`config.mk`:
```
export PLATFORM = asap7
export DESIGN_NAME = shape_plotter
export DESIGN_NICKNAME = d
export VERILOG_FILES = /design/src/rtl/shape_plotter.sv
export SDC_FILE = /design/constraint.sdc
export NUM_CORES = 1
export LEC_CHECK = 0
export BUFFER_PORTS_ARGS = -buffer_cell BUFx2_ASAP7_75t_R
export CORE_ASPECT_RATIO = 1.75
export CORE_UTILIZATION = 60
export CORNER = BC
export CTS_CLUSTER_DIAMETER = 20
export DETAILED_ROUTE_END_ITERATION = 10
export PLACE_DENSITY = 0.91
export SYNTH_ARGS = -nofsm -noshare
export SYNTH_HDL_FRONTEND = slang
export SYNTH_SLANG_ARGS = --single-unit
```
`constraint.sdc`:
```
# times in ps, capacitances in fF
create_clock -name clock -period 360 [get_ports clock]
set_input_delay 54 -clock clock [delete_from_list [all_inputs] [get_ports clock]]
set_output_delay 54 -clock clock [all_outputs]
set_load 1 [all_outputs]
```
`src/rtl/shape_plotter.sv`:
```
// -----------------------------------------------------------------------------
// shape_plotter
//
// Consumer end of the square/peg drawing interface. The game controller hands
// over one shape-draw command through a start/busy/done handshake; this block
// then walks every pixel of the shape, one per clock, and drives the VGA
// adapter write port with registered x/y/colour/plot.
//
// Ports:
//   clock      in   system clock
//   reset      in   synchronous, active-high reset
//   start      in   command strobe, honoured only while idle (busy=0)
//   shape      in   0=20x20, 1=10x10, 2=feedback pegs 22x4, 3=erase 160x120
//   base_x     in   top-left x of the shape (forced to 0 for erase)
//   base_y     in   top-left y of the shape (forced to 0 for erase)
//   colour_in  in   pixel colour for shapes 0-2
//   peg_count  in   pegs drawn for shape 2, clamped to 4
//   busy       out  high while a command is in progress
//   done       out  one-cycle pulse when a command completes
//   x, y       out  pixel coordinate to the VGA adapter
//   colour     out  pixel colour to the VGA adapter
//   plot       out  VGA adapter write enable
// -----------------------------------------------------------------------------
module shape_plotter #(
    parameter int          SCREEN_W     = 160,
    parameter int          SCREEN_H     = 120,
    parameter logic [2:0]  ERASE_COLOUR = 3'b000
) (
    input  logic       clock,
    input  logic       reset,
    input  logic       start,
    input  logic [1:0] shape,
    input  logic [7:0] base_x,
    input  logic [6:0] base_y,
    input  logic [2:0] colour_in,
    input  logic [2:0] peg_count,
    output logic       busy,
    output logic       done,
    output logic [7:0] x,
    output logic [6:0] y,
    output logic [2:0] colour,
    output logic       plot
);

    typedef enum logic [1:0] {
        S_IDLE = 2'd0,
        S_DRAW = 2'd1,
        S_DONE = 2'd2
    } state_t;

    localparam logic [8:0] SCREEN_W9 = 9'(SCREEN_W);
    localparam logic [7:0] SCREEN_H8 = 8'(SCREEN_H);

    state_t     state_q, state_d;

    // latched command
    logic [1:0] shape_q, shape_d;
    logic [7:0] bx_q, bx_d;
    logic [6:0] by_q, by_d;
    logic [2:0] col_q, col_d;
    logic [2:0] pegs_q, pegs_d;

    // pixel walk counters
    logic [7:0] ox_q, ox_d;
    logic [6:0] oy_q, oy_d;
    logic [2:0] sub_q, sub_d;   // column within a 6-wide peg group
    logic [1:0] grp_q, grp_d;   // peg group index

    // registered outputs
    logic       busy_q, busy_d;
    logic       done_q, done_d;
    logic [7:0] x_q, x_d;
    logic [6:0] y_q, y_d;
    logic [2:0] colour_q, colour_d;
    logic       plot_q, plot_d;

    logic       accept;
    logic [7:0] w_last;
    logic [6:0] h_last;
    logic       col_end;
    logic       last_px;
    logic [8:0] sx;
    logic [7:0] sy;
    logic       clipped;
    logic       peg_on;

    // busy_q gates acceptance so the done cycle itself never takes a command;
    // the first start honoured is in the cycle after done, when busy is low.
    assign accept = (state_q == S_IDLE) && start && !busy_q;

    always_comb begin
        w_last = 8'(SCREEN_W - 1);
        h_last = 7'(SCREEN_H - 1);
        case (shape_q)
            2'd0: begin w_last = 8'd19; h_last = 7'd19; end
            2'd1: begin w_last = 8'd9;  h_last = 7'd9;  end
            2'd2: begin w_last = 8'd21; h_last = 7'd3;  end
            default: ;
        endcase
    end

    assign col_end = (ox_q == w_last);
    assign last_px = col_end && (oy_q == h_last);

    // Sums are one bit wider than the outputs so the clip test sees overflow.
    assign sx      = {1'b0, bx_q} + {1'b0, ox_q};
    assign sy      = {1'b0, by_q} + {1'b0, oy_q};
    assign clipped = (sx >= SCREEN_W9) || (sy >= SCREEN_H8);
    assign peg_on  = (shape_q != 2'd2) ||
                     ((sub_q < 3'd4) && ({1'b0, grp_q} < pegs_q));

    // state and counter register
    always_ff @(posedge clock) begin
        if (reset) begin
            state_q <= S_IDLE;
            shape_q <= '0;
            bx_q    <= '0;
            by_q    <= '0;
            col_q   <= '0;
            pegs_q  <= '0;
            ox_q    <= '0;
            oy_q    <= '0;
            sub_q   <= '0;
            grp_q   <= '0;
        end else begin
            state_q <= state_d;
            shape_q <= shape_d;
            bx_q    <= bx_d;
            by_q    <= by_d;
            col_q   <= col_d;
            pegs_q  <= pegs_d;
            ox_q    <= ox_d;
            oy_q    <= oy_d;
            sub_q   <= sub_d;
            grp_q   <= grp_d;
        end
    end

    // next-state and pixel walk
    always_comb begin
        state_d = state_q;
        shape_d = shape_q;
        bx_d    = bx_q;
        by_d    = by_q;
        col_d   = col_q;
        pegs_d  = pegs_q;
        ox_d    = ox_q;
        oy_d    = oy_q;
        sub_d   = sub_q;
        grp_d   = grp_q;
        case (state_q)
            S_IDLE: begin
                if (accept) begin
                    state_d = S_DRAW;
                    shape_d = shape;
                    bx_d    = (shape == 2'd3) ? 8'd0 : base_x;
                    by_d    = (shape == 2'd3) ? 7'd0 : base_y;
                    col_d   = colour_in;
                    pegs_d  = (peg_count > 3'd4) ? 3'd4 : peg_count;
                    ox_d    = '0;
                    oy_d    = '0;
                    sub_d   = '0;
                    grp_d   = '0;
                end
            end
            S_DRAW: begin
                if (last_px) begin
                    state_d = S_DONE;
                    ox_d    = '0;
                    oy_d    = '0;
                    sub_d   = '0;
                    grp_d   = '0;
                end else if (col_end) begin
                    ox_d    = '0;
                    oy_d    = oy_q + 7'd1;
                    sub_d   = '0;
                    grp_d   = '0;
                end else begin
                    ox_d    = ox_q + 8'd1;
                    if (sub_q == 3'd5) begin
                        sub_d = '0;
                        grp_d = grp_q + 2'd1;
                    end else begin
                        sub_d = sub_q + 3'd1;
                    end
                end
            end
            S_DONE:  state_d = S_IDLE;
            default: state_d = S_IDLE;
        endcase
    end

    // Output decode. Outputs are registered, so they trail the walk by one
    // cycle: pixel n appears n+1 cycles after accept, done W*H+1 cycles after.
    always_comb begin
        busy_d   = accept || (state_q != S_IDLE);
        done_d   = (state_q == S_DONE);
        x_d      = x_q;
        y_d      = y_q;
        colour_d = colour_q;
        plot_d   = 1'b0;
        if (state_q == S_DRAW) begin
            x_d      = sx[7:0];
            y_d      = sy[6:0];
            colour_d = (shape_q == 2'd3) ? ERASE_COLOUR : col_q;
            plot_d   = !clipped && peg_on;
        end
    end

    always_ff @(posedge clock) begin
        if (reset) begin
            busy_q   <= 1'b0;
            done_q   <= 1'b0;
            x_q      <= '0;
            y_q      <= '0;
            colour_q <= '0;
            plot_q   <= 1'b0;
        end else begin
            busy_q   <= busy_d;
            done_q   <= done_d;
            x_q      <= x_d;
            y_q      <= y_d;
            colour_q <= colour_d;
            plot_q   <= plot_d;
        end
    end

    assign busy   = busy_q;
    assign done   = done_q;
    assign x      = x_q;
    assign y      = y_q;
    assign colour = colour_q;
    assign plot   = plot_q;

endmodule

```
* Yosys cells after proc, flatten, opt, wreduce, memory -nomap -nowiden
Index checks and enable logic that the tools add are counted.
Word-level totals: register bits 66, bits in latches 0, memory bits (writable) 0, bits in read-only memories 0, input bits 26, output and inout port bits 21, memories 0
Operators by class: add/subtract/negate cells 6, multipliers 0, divide/modulo/power cells 0, $lt $le $gt $ge 5, equal/unequal tests 14, shift operators 0, muxes and demuxes 27, bitwise operators 1, reductions and logical operators 20
Operators with widths (count):
- 8-bit two-way mux | 4
- 7-bit two-way mux | 4
- 8-bit one-hot mux with 3 select lines | 1
- 7-bit one-hot mux with 3 select lines | 1
- 3-bit two-way mux | 6
- 8-bit one-hot mux with 2 select lines | 1
- 7-bit one-hot mux with 2 select lines | 1
- 2-bit two-way mux | 6
- 8-bit by 8-bit adder with 9-bit output | 1
- 9-bit by 8-bit >= comparator with 1-bit output, second input constant | 1
- 7-bit by 7-bit adder with 8-bit output | 1
- 8-bit by 1-bit adder with 8-bit output, second input constant | 1
- 2-bit == test, second input constant | 4
- 8-bit == test | 1
- 8-bit by 7-bit >= comparator with 1-bit output, second input constant | 1
- 2-bit one-hot mux with 2 select lines | 2
- 7-bit by 1-bit adder with 7-bit output, second input constant | 1
- 7-bit == test | 1
- 2-bit inequality test, second input constant | 3
- 3-bit one-hot mux with 2 select lines | 1
- 2-bit AND reduction | 3
- 3-bit AND reduction | 2
- 1-bit logical AND | 5
- 2-bit by 1-bit == test with 1-bit output, second input constant | 2
- other kinds (14) | 19

* Longest topological paths before layout
Gate-level depths: netlist of the first run.
depth in word-level cells 6, depth in mapped cells 9, depth with buffers taken out 8

* Worst setup path before layout of the first run
Ideal clock, no wire load.
path type reg-to-reg, start point register oy_q[1], end point register plot_q (netlist: plot), arrival 238.3 ps, setup slack 111.6 ps, stages on the path, launching flop included 9, buffers on the path 0, clock period less this slack 248.4 ps, path through DFFHQNx1 > INVx1 > FAx1 > MAJx2 > AOI211x1 > OR4x1 > XOR2x2 > OR4x1 > OA211x2
Between the ends: word-level cells in the longest chain between the ends 5
Ends and longest elaborated chain:
- start: declaration | RTL line 65 | logic [6:0] oy_q, oy_d;
- start signal: assignment | RTL line 133 | oy_q <= oy_d;
- 7-bit by 7-bit adder with 8-bit output | RTL line 107 | assign sy = {1'b0, by_q} + {1'b0, oy_q};
- 8-bit by 7-bit >= comparator with 1-bit output | RTL line 108 | assign clipped = (sx >= SCREEN_W9) || (sy >= SCREEN_H8);
- 1-bit logical OR | RTL line 108
- 1-bit zero test | RTL line 206 | plot_d = !clipped && peg_on;
- 1-bit logical AND | RTL line 206
- end signal: assignment | RTL line 224 | plot_q <= plot_d;
- end: declaration | RTL line 75 | logic plot_q, plot_d;
Every way passes these cells. A chain may end at the register's enable or synchronous reset.

* Worst setup path after layout of the first run
start point register ox_q[3], end point register oy_q[6]
Between the ends: word-level cells in the longest chain between the ends 4, elaborated cells on any way between the ends 6, classes of those cells eq/ne (2); mux (2); reduce/logical (2)
Ends and longest elaborated chain:
- start: declaration | RTL line 64 | logic [7:0] ox_q, ox_d;
- start signal: assignment | RTL line 121 | ox_q <= '0;
- start signal: assignment | RTL line 132 | ox_q <= ox_d;
- 8-bit == test * | RTL line 102 | assign col_end = (ox_q == w_last);
- 1-bit logical AND | RTL line 103 | assign last_px = col_end && (oy_q == h_last);
- 3-bit inequality test (no line) or 7-bit two-way mux (tied branches)
- 3-bit AND reduction (no line) or 7-bit one-hot mux with 2 select lines (tied branches)
Every way passes the cells marked *; elsewhere a longest branch is shown, timed or not.

==> results.sh, run 1 <==
export IMPL_status="finished clean"
export IMPL_wl_per_cell_um=1.816
export IMPL_synth_cell_types=47
export IMPL_hpwl_um=822.1
export IMPL_synth_top_cell_area_share=0.3301
export IMPL_async_flop_share=0
export IMPL_syn_area_per_cell_um2=0.1279
export IMPL_die_y_um=15.04
export IMPL_worst_ir_drop_vdd_v=0.002425
export IMPL_swShare=0.2530
export IMPL_worst_slew_pin_slew_ps=129.7
export IMPL_drive_gt1_frac=0.4224
export IMPL_power_frac_seq=0.473
export IMPL_n_antenna_cell=0
export IMPL_root_buffer="BUFx4"
export IMPL_crit_chain="XOR2x2, OR3x1, OR5x2, AO21x2, OR4x1, AND3x2"
export IMPL_crit_family="simple AND/OR/NAND/NOR gates"
export IMPL_rsz0062_at_grt="false"
export IMPL_yosys_most_used_dff="DFFHQNx1"
export IMPL_cts_tree="built"
export IMPL_critPathKind="register to register"
export IMPL_fin_crit_ps=258.7
export IMPL_first_pass_iters=3
export IMPL_num_vias=4001
export IMPL_synth_largest_area_cell="DFFHQNx1"
export IMPL_rows=47
export IMPL_holdCritPathClass="input pin to register"
export IMPL_power_density_nw_per_um2=10540
export IMPL_synthCells=456
export IMPL_p_total_mw=0.6705
export IMPL_m3WireLength_um=585
export IMPL_hold_ws_ps=20.67
export IMPL_p_switching_mw=0.1696
export IMPL_placeableCoreArea_um2=93.88
export IMPL_synth_area_top_cells="DFFHQNx1, OA211x2, OA21x2, NAND2x1, AND3x1"
export IMPL_synth_seq_cells=66
export IMPL_drv_slew=0
export IMPL_area_delta_synth_final_pct=9.078
export IMPL_grt_max_degree=39
export IMPL_critPathArrivalTime_ps=302
export IMPL_wl_m4_um=76
export IMPL_crit_fanout=13
export IMPL_fmax_mhz=3866
export IMPL_drt_wl_total_um=1048
export IMPL_clk_latency_ps=46
export IMPL_wl_m2_um=339
export IMPL_htreeDepth=3
export IMPL_yosys_warnings=1
export IMPL_clockBufferDepth=2
export IMPL_cts_resized=0
export IMPL_clkPwrFrac=0.352
export IMPL_overflow=0
export IMPL_syn_nets=484
export IMPL_start_kind="register"
export IMPL_start_util=0.6211
export IMPL_drc=0
export IMPL_slowest_delay_ps=70
export IMPL_port_buffers=46
export IMPL_clkTransAtPathRegs_ps=17
export IMPL_cp_end_kind="register"
export IMPL_slew_headroom=0.5946
export IMPL_setup_viol=0
export IMPL_synth_area_um2=58.31
export IMPL_cts_sinks=66
export IMPL_intPower_mw=0.5008
export IMPL_drt_iter0_drc=88
export IMPL_dr_max_layer_used="M5"
export IMPL_cap_violations=0
export IMPL_antenna_left=0
export IMPL_gp_congestion=0.5464
export IMPL_critPathRequiredTime_ps=403
export IMPL_totalNegativeSetupSlack_ps=0
export IMPL_finalHoldViolCount=0
export IMPL_routed_via_density=6.934
export IMPL_fin_nets=507
export IMPL_io_pins=47
export IMPL_cts_setup_buffers=0
export IMPL_crit_buf_inv=0
export IMPL_comb_power_share=0.175
export IMPL_grt_pass1_vias=3882
export IMPL_skew_ps=3.239
export IMPL_fin_crit_sh=0.7185
export IMPL_cts_made_buffers=9
export IMPL_p_leak_nw=41.26
export IMPL_grt_total_usage=0.09188
export IMPL_synth_seq_area_share=0.3301
export IMPL_grt_pass1_wl_um=1688
export IMPL_die_area_um2=142.1
export IMPL_cts_hold_buf=0
export IMPL_fp_dieW_um=9.451
export IMPL_cp_slowest_cell="DFFHQNx1"
registers in the layout, summed over array words and instances, names as in the netlist:
register / cells
pegs_q: 3
col_q: 3
shape_q: 2
grp_q: 2
x: 8
by_q: 7
done: 1
colour: 3
state_q: 2
busy: 1
y: 7
sub_q: 3
ox_q: 8
bx_q: 8
oy_q: 7
plot: 1
cell usage after synthesis (all sizes together) (8+ instances only):
master,number
INV,40
NOR2,26
OR3,17
OA21,29
OA211,30
XOR2,12
AND2,17
XNOR2,17
OR2,15
AND3,31
NAND2,32
OAI21,8
OR4,8
MAJ,8
AO21,23
BUF,37
DFFHQN,66
metal layers:
layer / up-vias / GRT usage
M3: 197 / 0.2095
M7: - / 0
M5: 0 / 0.04037
M2: 2157 / 0.1667
M4: 43 / 0.02590
M1: 1604 / -
M6: 0 / 0
power groups by stage:
stage	registers [mW]	clock network (mW)	logic, mW
2_1_floorplan	0.317	0	0.108
3_3_place_gp	0.326	0	0.115
3_5_place_dp	0.326	0	0.117
4_1_cts	0.317	0.237	0.117
5_1_grt	0.318	0.244	0.122
6_report	0.317	0.236	0.117
cells by family after synthesis:
group / synth area share
compound gates: 0.2401
buf+inv: 0.08352
xor+xnor: 0.08052
fa+ha+maj: 0.02501
flops: 0.3301
simple gates: 0.2408
layout make-up:
| class | count | area (µm²) |
|---|---|---|
| sequential | 66 | 19.25 |
| inverter | 40 | 1.808 |
| timing repair buffer | 49 | 3.616 |
| fill | 478 | 30.28 |
| tap | 94 | 2.741 |
| clock buffer | 15 | 1.997 |
| multi-input combinational | 313 | 34.19 |
worst register-to-register path: stages (launching register included):
cell and delay, ps:
DFFHQNx1 70, XOR2x2 36, OR3x1 22, OR5x2 48
AO21x2 36, OR4x1 31, AND3x2 14
cells in the final DEF (no fill, tap or decap), drive strengths merged, types with 2 or more instances in the layout:
| cell | instances |
|---|---|
| NAND2 | 32 |
| AND2 | 17 |
| OR5 | 3 |
| AND3 | 31 |
| OA22 | 2 |
| MAJ | 8 |
| OA21 | 29 |
| INV | 40 |
| AO22 | 2 |
| AO32 | 3 |
| OAI22 | 5 |
| DFFHQN | 66 |
| XOR2 | 12 |
| OA211 | 30 |
| AOI21 | 5 |
| AO21 | 23 |
| OR3 | 17 |
| OR4 | 8 |
| AO221 | 2 |
| OAI21 | 8 |
| NOR2 | 26 |
| XNOR2 | 17 |
| AND4 | 3 |
| OR2 | 15 |
| BUF | 64 |
| FA | 2 |
| AOI211 | 6 |
metrics by stage:
step                      area [µm²]  std cells    util  setup slack [ps]
after floorplan                58.31        456       -             111.6
after global placement         61.60        562  0.6562             106.2
after detailed placement       61.60        562  0.6562             101.5
after CTS                      63.60        577  0.6774             102.7
after global routing           63.60        577  0.6774             95.47
final                          63.60        577  0.6774             101.3
final timing paths:
kind | start | end | slack, ps | cells after the start
worst min-delay path | reset | busy | 21 | 2
worst max register to register | ox_q[3] | oy_q[6] | 101 | 6
worst min register to register | x[5] | x[5] | 46 | 2
worst max-delay path | ox_q[3] | oy_q[6] | 101 | 6
Power figures use the tool's default switching activity.
==> inputs of run 2 (changes only) <==
Settings changed: CORE_UTILIZATION 60 to 54, PLACE_DENSITY 0.91 to 0.87.
Clock period 360 ps to 219 ps, I/O delays scaled along.
==> results.sh, run 2 (synthesis results as in run 1) <==
export IMPL_hold_ws_ps=4.549
export IMPL_first_pass_iters=4
export IMPL_critPathKind="register to register"
export IMPL_io_pins=47
export IMPL_cap_violations=0
export IMPL_area_delta_synth_final_pct=19.38
export IMPL_p_leak_nw=49.73
export IMPL_setup_viol=1
export IMPL_slew_headroom=0.7558
export IMPL_clockBufferDepth=2
export IMPL_layout_setup_ws_ps=-0.1068
export IMPL_p_total_mw=1.134
export IMPL_routed_via_density=6.743
export IMPL_fmax_mhz=4564
export IMPL_finalHoldViolCount=0
export IMPL_holdCritPathClass="input pin to register"
export IMPL_fin_util=0.6631
export IMPL_fin_crit_ps=219.1
export IMPL_overflow=0
export IMPL_rsz0062_at_grt="true"
export IMPL_htreeDepth=3
export IMPL_grt_pass1_wl_um=1915
export IMPL_clkTransAtPathRegs_ps=17
export IMPL_start_kind="register"
export IMPL_drv_slew=0
export IMPL_cp_end_kind="register"
export IMPL_status="finished, violations left"
export IMPL_worst_slew_pin_slew_ps=78.14
export IMPL_grt_pass1_vias=4183
export IMPL_gp_congestion=0.5664
export IMPL_critPathRequiredTime_ps=265
export IMPL_dp_cells=625
export IMPL_root_buffer="BUFx4"
export IMPL_crit_fanout=4
export IMPL_drt_wl_total_um=1184
export IMPL_final_cell_mix="DFFHQNx1, BUFx3, BUFx2, INVx1, NAND2x1"
export IMPL_wl_per_cell_um=1.841
export IMPL_port_buffers=46
export IMPL_cts_sinks=66
export IMPL_die_y_um=15.75
export IMPL_die_area_um2=155.2
export IMPL_rows=50
export IMPL_drc=0
export IMPL_fin_nets=566
export IMPL_critPathArrivalTime_ps=265
export IMPL_final_cells=643
export IMPL_hpwl_um=956
export IMPL_grt_total_usage=0.09646
export IMPL_start_util=0.5554
export IMPL_drive_gt1_frac=0.5009
export IMPL_cts_made_buffers=9
export IMPL_clk_latency_ps=47
export IMPL_power_density_nw_per_um2=16300
export IMPL_num_vias=4336
export IMPL_drt_iter0_drc=101
export IMPL_placeableCoreArea_um2=105.0
export IMPL_final_common_cell="DFFHQNx1"
export IMPL_fin_crit_sh=1.000
export IMPL_worst_ir_drop_vdd_v=0.004877
export IMPL_grt_max_degree=33
export IMPL_cts_tree="built"
export IMPL_skew_ps=2.866
export IMPL_antenna_left=0
export IMPL_fp_dieW_um=9.854
export IMPL_violations="setup timing"
export IMPL_n_antenna_cell=0
run 2: critical path, cell delays in order, from the launching register on:
cell and delay [ps]:
DFFHQNx2 49, INVx3 9, FAx1 21, MAJx2 27, AOI211x1 13, OR4x1 28
XOR2x2 21, OR4x1 23, OA211x2 27
run 2: final timing paths:
check	slack [ps]	cells past startpoint	to	start
max	-0.1	8	plot	oy_q[1]
min	5	2	col_q[0]	colour_in[0]
min reg2reg	46	2	x[5]	x[5]
max reg2reg	-0.1	8	plot	oy_q[1]
run 2: area by class of cell:
| cell class | instances | area [µm²] |
|---|---|---|
| inverters | 40 | 1.881 |
| flip-flops and latches | 66 | 19.29 |
| clock inverters | 2 | 0.1895 |
| well taps | 100 | 2.916 |
| multi-input cells | 314 | 34.39 |
| clock buffers | 14 | 1.852 |
| fillers | 499 | 35.37 |
| repair buffers | 107 | 9.083 |
run 2: routing by layer:
layer | wire [µm] | vias to the layer above | track usage
M1 | - | 1724 | -
M2 | 372 | 2365 | 0.1673
M3 | 700 | 212 | 0.2380
M4 | 77 | 35 | 0.02369
M5 | 34 | 0 | 0.03028
M6 | 0 | 0 | 0
M7 | 0 | - | 0
run 2: report_power, final:
group          total (mW)  switching (mW)  internal (mW)
Combinational       0.233           0.110          0.123
Sequential          0.511          0.0204          0.490
Clock               0.391           0.173          0.218
Total                1.13           0.303          0.831
run 2: metrics by stage:
| stage | TNS, ps | area (µm²) | setup WS [ps] |
|---|---|---|---|
| after floorplan | -13.59 | 58.57 | -12.88 |
| after CTS | -1.870 | 69.58 | -1.842 |
| after global routing | -10.53 | 69.60 | -4.249 |
| after detailed placement | -29.44 | 67.36 | -7.710 |
| after global placement | -6.899 | 67.36 | -3.180 |
| final | -0.1068 | 69.60 | -0.1068 |
run 2: repair_timing:
action | CTS | global route
pin swaps | 6 | 5
endpoints found under the setup margin | 6 | 6
gates cloned | 1 | 0
gates resized for setup | 1 | 2
hold buffers | 1 | 0
setup buffers | 0 | 0
endpoints found under the hold margin | 3 | 0
